<file path="src/rtl/code_lock_amisha_pkg.sv">
// Shared constants and helpers for the 2-bit-symbol code lock.
package code_lock_amisha_pkg;

    localparam int SYM_W   = 2;
    localparam int TIMER_W = 8;

    localparam logic [1:0] ST_ENTRY    = 2'd0;
    localparam logic [1:0] ST_UNLOCKED = 2'd1;
    localparam logic [1:0] ST_LOCKOUT  = 2'd2;

    // Symbol k of the packed code sits at bits [2k+1:2k].
    function automatic logic [SYM_W-1:0] code_sym(
        input logic [2*4-1:0] code,
        input logic [1:0]     idx
    );
        return code[{idx, 1'b0} +: SYM_W];
    endfunction

endpackage

</file>
<file path="src/rtl/code_lock_amisha_eq2.sv">
// Combinational 2-bit equality comparator.
module eq2_cmp_amisha
    import code_lock_amisha_pkg::*;
(
    input  logic [SYM_W-1:0] a_i,
    input  logic [SYM_W-1:0] b_i,
    output logic             eq_o
);

    assign eq_o = ~|(a_i ^ b_i);

endmodule

</file>
<file path="src/rtl/code_lock_amisha.sv">
// Code lock: per-symbol check, unlock window, lockout after repeated failures.
module code_lock_amisha
    import code_lock_amisha_pkg::*;
#(
    parameter int         CODE_LEN    = 4,
    parameter logic [7:0] CODE        = 8'b00_11_01_10,
    parameter int         MAX_FAIL    = 3,
    parameter int         UNLOCK_CYC  = 8,
    parameter int         LOCKOUT_CYC = 16
) (
    input  logic             clk_amisha,
    input  logic             rst_n_amisha,
    input  logic [SYM_W-1:0] sym_amisha,
    input  logic             sym_valid_amisha,
    output logic             sym_ready_amisha,
    input  logic             clear_amisha,
    output logic             unlocked_amisha,
    output logic             lockout_amisha,
    output logic             fail_pulse_amisha,
    output logic [1:0]       idx_amisha,
    output logic [1:0]       fail_cnt_amisha
);

    localparam logic [1:0]         LAST_IDX = 2'(CODE_LEN - 1);
    localparam logic [2:0]         MAX_F    = 3'(MAX_FAIL);
    localparam logic [TIMER_W-1:0] UNL_T    = TIMER_W'(UNLOCK_CYC - 1);
    localparam logic [TIMER_W-1:0] LCK_T    = TIMER_W'(LOCKOUT_CYC - 1);

    logic [1:0]         state_q, state_d;
    logic [1:0]         idx_q, idx_d;
    logic               err_q, err_d;
    logic [1:0]         fail_cnt_q, fail_cnt_d;
    logic [TIMER_W-1:0] timer_q, timer_d;
    logic               pulse_q, pulse_d;

    logic [SYM_W-1:0] exp_sym;
    logic             match;
    logic             accept;
    logic             final_err;
    logic             last_sym;
    logic [2:0]       fail_inc;

    assign exp_sym = code_sym(CODE, idx_q);

    eq2_cmp_amisha u_cmp (
        .a_i  (sym_amisha),
        .b_i  (exp_sym),
        .eq_o (match)
    );

    assign accept    = sym_valid_amisha & (state_q == ST_ENTRY);
    assign final_err = err_q | ~match;
    assign last_sym  = (idx_q == LAST_IDX);
    assign fail_inc  = {1'b0, fail_cnt_q} + 3'd1;

    always_comb begin
        state_d    = state_q;
        idx_d      = idx_q;
        err_d      = err_q;
        fail_cnt_d = fail_cnt_q;
        timer_d    = timer_q;
        pulse_d    = 1'b0;
        case (state_q)
            ST_ENTRY: begin
                if (clear_amisha) begin
                    idx_d = 2'd0;
                    err_d = 1'b0;
                end else if (accept) begin
                    if (last_sym) begin
                        idx_d = 2'd0;
                        err_d = 1'b0;
                        if (!final_err) begin
                            state_d    = ST_UNLOCKED;
                            timer_d    = UNL_T;
                            fail_cnt_d = 2'd0;
                        end else if (fail_inc < MAX_F) begin
                            fail_cnt_d = fail_inc[1:0];
                            pulse_d    = 1'b1;
                        end else begin
                            state_d    = ST_LOCKOUT;
                            timer_d    = LCK_T;
                            fail_cnt_d = MAX_F[1:0];
                            pulse_d    = 1'b1;
                        end
                    end else begin
                        idx_d = idx_q + 2'd1;
                        err_d = final_err;
                    end
                end
            end
            ST_UNLOCKED: begin
                if (timer_q == '0) begin
                    state_d = ST_ENTRY;
                end else begin
                    timer_d = timer_q - 1'b1;
                end
            end
            ST_LOCKOUT: begin
                if (timer_q == '0) begin
                    state_d    = ST_ENTRY;
                    fail_cnt_d = 2'd0;
                end else begin
                    timer_d = timer_q - 1'b1;
                end
            end
            default: begin
                // Illegal encoding recovers to a clean entry state.
                state_d = ST_ENTRY;
                idx_d   = 2'd0;
                err_d   = 1'b0;
                timer_d = '0;
            end
        endcase
    end

    always_ff @(posedge clk_amisha or negedge rst_n_amisha) begin
        if (!rst_n_amisha) begin
            state_q    <= ST_ENTRY;
            idx_q      <= 2'd0;
            err_q      <= 1'b0;
            fail_cnt_q <= 2'd0;
            timer_q    <= '0;
            pulse_q    <= 1'b0;
        end else begin
            state_q    <= state_d;
            idx_q      <= idx_d;
            err_q      <= err_d;
            fail_cnt_q <= fail_cnt_d;
            timer_q    <= timer_d;
            pulse_q    <= pulse_d;
        end
    end

    assign sym_ready_amisha  = (state_q == ST_ENTRY);
    assign unlocked_amisha   = (state_q == ST_UNLOCKED);
    assign lockout_amisha    = (state_q == ST_LOCKOUT);
    assign fail_pulse_amisha = pulse_q;
    assign idx_amisha        = idx_q;
    assign fail_cnt_amisha   = fail_cnt_q;

endmodule

</file>
<file path="config.mk">
export PLATFORM = ihp-sg13g2
export DESIGN_NAME = code_lock_amisha
export DESIGN_NICKNAME = d
export VERILOG_FILES = /design/src/rtl/code_lock_amisha_pkg.sv /design/src/rtl/code_lock_amisha_eq2.sv /design/src/rtl/code_lock_amisha.sv
export SDC_FILE = /design/constraint.sdc
export NUM_CORES = 1
export LEC_CHECK = 0
export ABC_AREA = 1
export ABC_CLOCK_PERIOD_IN_PS = 3300
export BUFFER_PORTS_ARGS = -buffer_cell sg13g2_buf_2
export CAP_MARGIN = 20
export CORE_AREA = 18 18 81 84
export DETAILED_ROUTE_END_ITERATION = 12
export DIE_AREA = 0 0 99 102
export REMOVE_ABC_BUFFERS = 1
export SLEW_MARGIN = 20
export SYNTH_ARGS = -nofsm -noshare
export SYNTH_HDL_FRONTEND = slang
export SYNTH_HIERARCHICAL = 1
export SYNTH_SLANG_ARGS = --single-unit
export TNS_END_PERCENT = 100
</file>
<file path="constraint.sdc">
create_clock -name clk_amisha -period 3.3 [get_ports clk_amisha]
set_clock_uncertainty 0.15 [all_clocks]
set_input_delay 0.165 -clock clk_amisha [delete_from_list [all_inputs] [get_ports clk_amisha]]
set_output_delay 0.165 -clock clk_amisha [all_outputs]
set_load 0.005 [all_outputs]
</file>
==> flow_metrics.tcl, run 1 <==
set metrics [dict create \
    die_area_mm2 0.0101 \
    start_util_pct 40.6 \
    clock_latency_ns 0.18 \
    drc 0 \
    cts_buffers 5 \
    clk_pin_slew_worst_paths_ns 0.05 \
    num_vias 778 \
    grt_use_total_pct 4.36 \
    fin_nets 146 \
    num_io_pins 14 \
    leakage_uw 0.140 \
    die_w_um 99 \
    crit_chain "xor2_1 > xor2_1 > nor2_1 > nor2b_1 > nor2_1 > a22oi_1 > nand2_2 > nand2_1 > nand2_1" \
    crit_slowest_cell "a22oi_1" \
    final_hold_viol_count 0 \
    area_delta_synth_final_pct 11.5 \
    nFillCells 266 \
    wl_metal2_um 1400 \
    worst_pin_slew_ns 0.331 \
    syn-cell-area_mm2 0.00163 \
    peakVddDrop_uv 4260 \
    layout_min_cycle_time_ns 1.57 \
    drv_fanout 0 \
    cts_tree "built" \
    cp-start-kind "flip-flop" \
    cts_setup_buffers 0 \
    taps 0 \
    timing.setup.tns_ns 0 \
    dp_cells 132 \
    cts.sinks 16 \
    syn_inst 118 \
    synth-seq-cells 16 \
    cts.path.max_buffers 2 \
    max_freq_ghz 0.639 \
    cts_root_buf "buf_2" \
    finalCritPeriodShare_pct 47.4 \
    antenna_found_initial 0 \
    drt_wl_total_um 2710 \
    syn_area_per_cell_um2 13.8 \
    drive_gt1_share_pct 15.2 \
    dr_wl_metal4_um 100 \
    drv_slew 0 \
    cp_data_arrival_time_ns 1.48 \
    yosysUniqueCellTypes 17 \
    rsz0062_at_grt "no" \
    finalNonFillerCells 138 \
    cap_violations 0 \
    grt_pass1_vias 822 \
    grt_overflow 0 \
    die_h_um 102 \
    dr.first_iter.drc_count 73 \
    power.density_mw_per_mm2 350 \
    vias_per_cell 5.64 \
    hold_depth 3 \
    worst_r2r_endpoint "timer_q[3]" \
    cp-startpoint "idx_amisha[1]" \
    crit_end "timer_q[3]" \
    min_path_type "in -> reg" \
    gp_congestion 0.490 \
    postCtsResizedCells 0 \
    crit-reg2reg-launch "idx_amisha[1]" \
    synth_seq_area_share_pct 48.2 \
    path_class "reg -> reg" \
    maxSlewHeadroom_pct 86.8 \
    reg2reg_slack_ns 1.73 \
    portBuffers 13 \
    end_kind "flip-flop" \
    core_area_mm2 0.00401 \
    cp.required_ns 3.21 \
    grt_max_degree 9 \
    grt_pass1_wl_um 4650 \
    dr.pass1.iters 4 \
    rows 17 \
    drt.antenna.violating_nets 0 \
    dpl.hpwl_um 2170 \
    finalSetupViolations 0 \
    wl_metal3_um 1210 \
    num_antenna_cells 0 \
    status "finished clean" \
    reg2reg_depth 9 \
    htree_levels 2 \
    synth-warning-count 4 \
    cp_max_fo 8 \
    avgRoutedWirePerCell_um 19.6 \
    max_stage_delay_ns 0.28 \
]
==> power breakdown <==
| group | internal (uW) | total, uW | switching [uW] |
|---|---|---|---|
| Combinational | 82.0 | 198 | 116 |
| Sequential | 337 | 369 | 31.8 |
| Clock | 29.8 | 69.1 | 39.2 |
| Total | 449 | 636 | 187 |
==> registers in the layout, indices dropped and copies added (netlist names) <==
name	count
err_q	1
idx_amisha	2
fail_pulse_amisha	1
state_q	2
timer_q	8
fail_cnt_amisha	2
==> metrics by stage <==
step | hold WS (ns) | cell area, um^2 | utilization (%) | setup slack (ns) | total power, uW
after global routing | 0.0146 | 1810 | 45.2 | 1.56 | 684
after CTS | 0.0223 | 1810 | 45.2 | 1.73 | 641
after detailed placement | 0.142 | 1750 | 43.7 | 1.74 | 570
after global placement | 0.146 | 1750 | 43.7 | 1.82 | 567
after floorplan | 0.112 | 1620 | - | 1.92 | 515
final | 0.0266 | 1810 | 45.2 | 1.73 | 636
==> how the worst min path moves through the flow <==
stage                           from                end  slack (ns)
CTS                 sym_valid_amisha  fail_pulse_amisha        0.02
global route        sym_valid_amisha  fail_pulse_amisha        0.01
detailed placement        timer_q[7]         timer_q[7]        0.14
finish              sym_valid_amisha  fail_pulse_amisha        0.03
floorplan               rst_n_amisha              err_q        0.11
global placement          timer_q[7]         timer_q[7]        0.15
==> cells in the mapped netlist, drive strengths merged <==
cell,number,area (um^2)
nand2,30,221
inv,19,103
dfrbpq,16,784
nand3,12,109
nor2,11,83.5
o21ai,10,90.7
a21oi,5,45.4
xor2,4,58.1
nand4,3,32.7
xnor2,3,43.5
a22oi,1,10.8
buf,1,7.26
nand3b,1,12.7
nor2b,1,9.07
nor3,1,16.3
==> critical path: cells and delay by family, from the launching register on <==
family | cells | cell delay, ns
AND/OR/NAND/NOR | 6 | 0.56
AO/OA/AOI/OAI | 1 | 0.28
XOR/XNOR | 2 | 0.23
flip-flops | 1 | 0.22
==> logic make-up (layout without fill, tap and decap cells) <==
family	after synthesis	count (layout)	synth area share (%)
compound gates	16	16	9.03
flops	16	16	48.2
buf+inv	20	40	6.80
xor+xnor	7	7	6.24
simple gates	59	59	29.8
==> cell type report <==
cell class	instances	area (um^2)	area share, %
sequential	16	784	43.2
multi-input combinational	82	733	40.4
timing repair buffer	16	149	8.20
inverter	19	103	5.70
clock buffer	5	45.4	2.50
==> timing repair <==
| action | CTS | global route |
|---|---|---|
| endpoints found under the hold margin | 1 | 0 |
| hold buffers | 1 | 0 |
| setup endpoints to repair | 0 | 0 |
==> routing by layer <==
| layer | up-vias | track usage (%) | share of wire, % |
|---|---|---|---|
| Metal5 | - | 0 | 0 |
| Metal3 | 18 | 6.84 | 45 |
| Metal2 | 327 | 11.0 | 52 |
| Metal1 | 433 | - | - |
| Metal4 | 0 | 0 | 3.7 |
==> layout by cell type (no fill, tap or decap), types with 2 or more instances in the layout <==
cell	instances
nand2_1	29
inv_1	19
buf_2	18
dfrbpq_1	16
nand3_1	12
nor2_1	10
o21ai_1	10
a21oi_1	5
xor2_1	4
nand4_1	3
xnor2_1	3
buf_1	2
No activity file was read; power rests on OpenSTA's default activity.
==> run 2, diff against run 1 <==
ABC_CLOCK_PERIOD_IN_PS = 1400   (was 3300)
clock period = 1.4 ns   (was 3.3 ns; I/O delays follow)
==> run 2 against run 1 <==
Net effect:
- the flow now finishes with violations (setup timing)
- critical endpoint is now idx_amisha[1]
- count of clock-buffer cells in the layout is the same
- global-route usage is essentially flat
- non-clock buffer count grew 31
- clock power grew 150%
- sequential share of layout area shrank 5.6 points
- largest cell class unchanged
- design area grew 15%
- via count grew 20%
- first-iteration DRC count grew 4.1%
==> flow_metrics.tcl, run 2 (synthesis gave the netlist of run 1 again) <==
set metrics [dict create \
    status "complete, but fails checks" \
    core_area_mm2 0.00401 \
    leakage_uw 0.130 \
    cp_max_fo 4 \
    placed_area_mm2 0.00182 \
    nFillCells 237 \
    antenna_found_initial 0 \
    power.density_mw_per_mm2 798 \
    vias_per_cell 5.52 \
    cts_tree "built" \
    num_vias 933 \
    max_stage_delay_ns 0.21 \
    rsz0062_at_grt "yes" \
    crit_chain "xor2_1 > buf_1 > buf_1 > buf_1 > buf_1 > buf_1 > buf_1 > buf_1 > buf_1 > buf_1 > nand3_1 > o21ai_1" \
    num_io_pins 14 \
    setup_slack_ns -0.0543 \
    violations "setup timing" \
    grt_pass1_wl_um 4740 \
    end_kind "flip-flop" \
    num_antenna_cells 0 \
    cp_data_arrival_time_ns 1.37 \
    clk_pin_slew_worst_paths_ns 0.05 \
    drive_gt1_share_pct 16.6 \
    worst_pin_slew_ns 0.242 \
    layout_min_cycle_time_ns 1.45 \
    avgRoutedWirePerCell_um 19.7 \
    gp_congestion 0.489 \
    cp-startpoint "idx_amisha[0]" \
    reg2reg_depth 12 \
    drv_fanout 0 \
    cp.required_ns 1.31 \
    cp-start-kind "flip-flop" \
    dr.first_iter.drc_count 76 \
    dr.pass1.iters 4 \
    cp_common_cell "buf_1" \
    dr_wl_metal4_um 184 \
    grt_max_degree 9 \
    cts.path.max_buffers 2 \
    rows 17 \
    drv_slew 0 \
    drc 0 \
    sequentialPowerShare_pct 51.9 \
    maxSlewHeadroom_pct 90.3 \
    fin_nets 177 \
    peakVddDrop_uv 3680 \
    min_path_type "in -> reg" \
    regMostFlops "timer_q" \
    cap_violations 0 \
    holdWs_ns 0.0658 \
    portBuffers 13 \
    drt.antenna.violating_nets 0 \
    layout_common_cells "buf_1 (29), nand2_1 (27), inv_1 (19), buf_2 (19), dfrbpq_1 (15)" \
    die_h_um 102 \
    dpl.hpwl_um 2210 \
    final_common_cell "buf_1" \
    final_hold_viol_count 0 \
    cts.sinks 16 \
    path_buf_inv 9 \
    top_layer_used "Metal4" \
    worst_r2r_endpoint "idx_amisha[1]" \
    cts_root_buf "buf_2" \
    grt_pass1_vias 828 \
    switching_share_pct 30.9 \
    largest_reg_flops 8 \
    combPwrFrac_pct 37.9 \
    finalInstanceArea_mm2 0.00209 \
    crit_slowest_cell "dfrbpq_2" \
    cts_buffers 5 \
    intPower_uw 1150 \
    path_class "reg -> reg" \
    die_area_mm2 0.0101 \
    clock_latency_ns 0.19 \
    clkPwrFrac_pct 10.2 \
    crit_end "idx_amisha[1]" \
    start_util_pct 40.6 \
    wl_metal3_um 1350 \
    taps 0 \
    grt_use_total_pct 4.35 \
    finalCritPeriodShare_pct 104 \
    crit-reg2reg-launch "idx_amisha[0]" \
    grt_overflow 0 \
    cp_top_family "buffers and inverters" \
    finalSetupViolations 4 \
    htree_levels 2 \
    reg2reg_slack_ns -0.05 \
    max_freq_ghz 0.688 \
    crit_cells 12 \
    wl_metal2_um 1810 \
    drt_wl_total_um 3340 \
    p_sw_uw 516 \
    die_w_um 99 \
    area_delta_synth_final_pct 28.5 \
]
-- run 2: power groups by stage --
| stage | clock (uW) | combinational [uW] | sequential (uW) |
|---|---|---|---|
| finish | 171 | 632 | 867 |
| global route | 195 | 718 | 881 |
| CTS | 179 | 510 | 864 |
| detailed placement | 0 | 496 | 872 |
| global placement | 0 | 488 | 870 |
| floorplan | 0 | 353 | 860 |
-- run 2: how the worst min path moves through the flow --
stage | slack [ns] | depth (start not counted) | endpoint | start
floorplan | 0.02 | 0 | err_q | rst_n_amisha
global placement | 0.09 | 1 | fail_cnt_amisha[0] | rst_n_amisha
detailed placement | 0.09 | 1 | fail_cnt_amisha[0] | rst_n_amisha
CTS | 0.04 | 5 | idx_amisha[1] | clear_amisha
global route | 0.07 | 5 | idx_amisha[1] | clear_amisha
finish | 0.07 | 5 | idx_amisha[1] | clear_amisha
-- run 2: routing by layer --
layer	track usage [%]	up-vias
Metal5	0	-
Metal3	7.13	34
Metal2	10.6	406
Metal4	0	0
Metal1	-	493
-- run 2: what timing repair did --
item	CTS	global route
setup buffers	1	22
hold buffers	3	0
gates cloned	0	0
resized for setup	0	5
hold endpoints to repair	2	0
pin swaps	1	4
endpoints found under the setup margin	1	9
-- run 2: final cells by class --
type                            count  area (um^2)  share of cell area (%)
Clock buffer                        5         45.4                    2.17
Sequential cell                    16          786                    37.6
Timing Repair Buffer               47          410                    19.6
Inverter                           19          103                    4.94
Multi-Input combinational cell     82          748                    35.7
-- run 2: tightest hold or removal path: cells and delay by family --
family / cells / cell delay (ns)
buffers and inverters: 2 / 0.15
and+or+nand+nor: 2 / 0.10
AOI/OAI and AO/OA: 1 / 0.04
-- run 2: through the flow --
stage                     setup TNS, ns  instances  power (uW)  utilization [%]  setup WS, ns
after floorplan                       0        117        1210                -        0.0229
final                           -0.0760        169        1670             52.2       -0.0543
after global routing             -0.729        169        1790             52.2        -0.151
after CTS                             0        148        1550             47.9       0.00204
after global placement                0        139        1360             45.4        0.0540
after detailed placement              0        139        1370             45.4        0.0148
==> run 3, diff against run 2 <==
--- a/config.mk
+++ b/config.mk
@@ -13,4 +13,5 @@
 export DETAILED_ROUTE_END_ITERATION = 12
 export DIE_AREA = 0 0 99 102
+export MAX_ROUTING_LAYER = Metal4
 export REMOVE_ABC_BUFFERS = 1
 export SLEW_MARGIN = 20
--- a/constraint.sdc
+++ b/constraint.sdc
@@ -3,3 +3,3 @@
 set_input_delay 0.07 -clock clk_amisha [delete_from_list [all_inputs] [get_ports clk_amisha]]
 set_output_delay 0.07 -clock clk_amisha [all_outputs]
-set_load 0.005 [all_outputs]
+set_load 0.1 [all_outputs]
==> run 3 against run 2 <==
Net effect:
- the flow still finishes with violations (setup timing)
- routed wire length fell by 2.1%
- count of clock-buffer cells in the layout unchanged
- worst hold slack better by 0.0055 ns
- critical endpoint unchanged
==> flow_metrics.tcl, run 3 (synthesis gave the netlist of run 1 again) <==
set metrics [dict create \
    vias_per_cell 5.63 \
    dr_wl_metal4_um 153 \
    taps 0 \
    rows 17 \
    htree_levels 2 \
    dr.first_iter.drc_count 92 \
    die_area_mm2 0.0101 \
    multi_input_area_um2 748 \
    cap_violations 0 \
    cts.sinks 16 \
    num_io_pins 14 \
    grt_overflow 0 \
    largest_reg_flops 8 \
    fin_nets 175 \
    drv_fanout 0 \
    grt_max_degree 9 \
    cts.path.max_buffers 2 \
    gp_congestion 0.605 \
    regArea_um2 786 \
    layout_common_cells "nand2_1 (27), buf_1 (27), inv_1 (19)" \
    max_freq_ghz 0.691 \
    cts_root_buf "buf_2" \
    die_h_um 102 \
    dp_cells 139 \
    num_antenna_cells 0 \
    peakVddDrop_uv 4570 \
    grt_pass1_wl_um 4740 \
    worst_pin_slew_ns 0.246 \
    timing.setup.tns_ns -0.0464 \
    start_util_pct 40.6 \
    clock_latency_ns 0.19 \
    num_vias 940 \
    area_delta_synth_final_pct 28.0 \
    wl_metal3_um 1300 \
    drt.antenna.violating_nets 0 \
    rsz0062_at_grt "yes" \
    violations "setup timing" \
    cp_data_arrival_time_ns 1.36 \
    end_kind "flip-flop" \
    cts_tree "built" \
    wl_metal2_um 1810 \
    cp.required_ns 1.31 \
    dr.pass1.iters 4 \
    cp-start-kind "flip-flop" \
    fin_total_pwr_uw 1820 \
    finalNonFillerCells 167 \
    power.density_mw_per_mm2 873 \
    maxSlewHeadroom_pct 90.2 \
    grt_pass1_vias 836 \
    drc 0 \
    cp_max_fo 4 \
    layout_min_cycle_time_ns 1.45 \
    grt_use_total_pct 6.00 \
    final_hold_viol_count 0 \
    path_class "reg -> reg" \
    drt_wl_total_um 3270 \
    cts_buffers 5 \
    antenna_found_initial 0 \
    die_w_um 99 \
    clk_pin_slew_worst_paths_ns 0.05 \
    drive_gt1_share_pct 16.8 \
    min_path_type "in -> reg" \
    core_area_mm2 0.00401 \
    dpl.hpwl_um 2210 \
    avgRoutedWirePerCell_um 19.6 \
    setup_slack_ns -0.0464 \
    leakage_uw 0.131 \
    nFillCells 234 \
    status "complete, but fails checks" \
    drv_slew 0 \
    finalCritPeriodShare_pct 103 \
    portBuffers 13 \
    postLayoutCoreUtil_pct 51.9 \
    regMostFlops "timer_q" \
    finalSetupViolations 1 \
]
==> run 3: changes by cell type in the layout (fill, tap and decap cells not counted) <==
cell and change:
buf_2 -1, buf_4 +1, buf_1 -2
==> run 3: what timing repair did <==
item | in CTS | in global routing
hold buffers | 3 | 0
setup buffers | 1 | 20
pin swaps | 1 | 4
endpoints found under the setup margin | 1 | 9
resized for setup | 0 | 6
endpoints found under the hold margin | 2 | 0
==> run 3: final timing paths <==
kind / startpoint / end / slack (ns) / depth (start not counted)
worst max-delay path: idx_amisha[0] / idx_amisha[1] / -0.05 / 12
worst min-delay path: clear_amisha / err_q / 0.07 / 5
worst max register to register: idx_amisha[0] / idx_amisha[1] / -0.05 / 12
worst min register to register: timer_q[4] / timer_q[4] / 0.16 / 2
max in group asynchronous: rst_n_amisha / timer_q[4] / 0.53 / 3
min in group asynchronous: rst_n_amisha / fail_cnt_amisha[0] / 0.26 / 2
==> run 3: final cells by class <==
class | instances | area share [%]
Multi-Input combinational cell | 82 | 35.9
Timing Repair Buffer | 45 | 19.3
Inverter | 19 | 4.97
Sequential cell | 16 | 37.7
Clock buffer | 5 | 2.18
==> run 3: worst max-delay path, cell delays in order, from the launching register on <==
cell and delay (ns):
dfrbpq_2 0.21, xor2_1 0.14, buf_1 0.10, buf_1 0.07, buf_1 0.07, buf_1 0.06, buf_1 0.07, buf_1 0.07
buf_1 0.07, buf_1 0.07, buf_1 0.07, nand3_1 0.10, o21ai_1 0.06
==> run 3: power breakdown <==
group          internal [uW]  switching (uW)
Combinational            289             493
Sequential               795            71.5
Clock                   70.5            99.9
==> run 3: through the flow <==
step	setup WS, ns	hold slack (ns)	area [um^2]
final	-0.0464	0.0713	2080
after global routing	-0.172	0.0769	2080
after global placement	0.0540	0.0901	1820
after detailed placement	0.0148	0.0914	1820
after CTS	0.00204	0.0419	1920
after floorplan	-0.492	0.0170	1620
==> run 3: layer usage <==
| metal | part of all wire (%) | GRT usage, % | vias up |
|---|---|---|---|
| Metal1 | - | - | 489 |
| Metal3 | 40 | 7.13 | 39 |
| Metal2 | 55 | 10.6 | 412 |
| Metal5 | 0 | - | - |
| Metal4 | 4.7 | 0 | 0 |
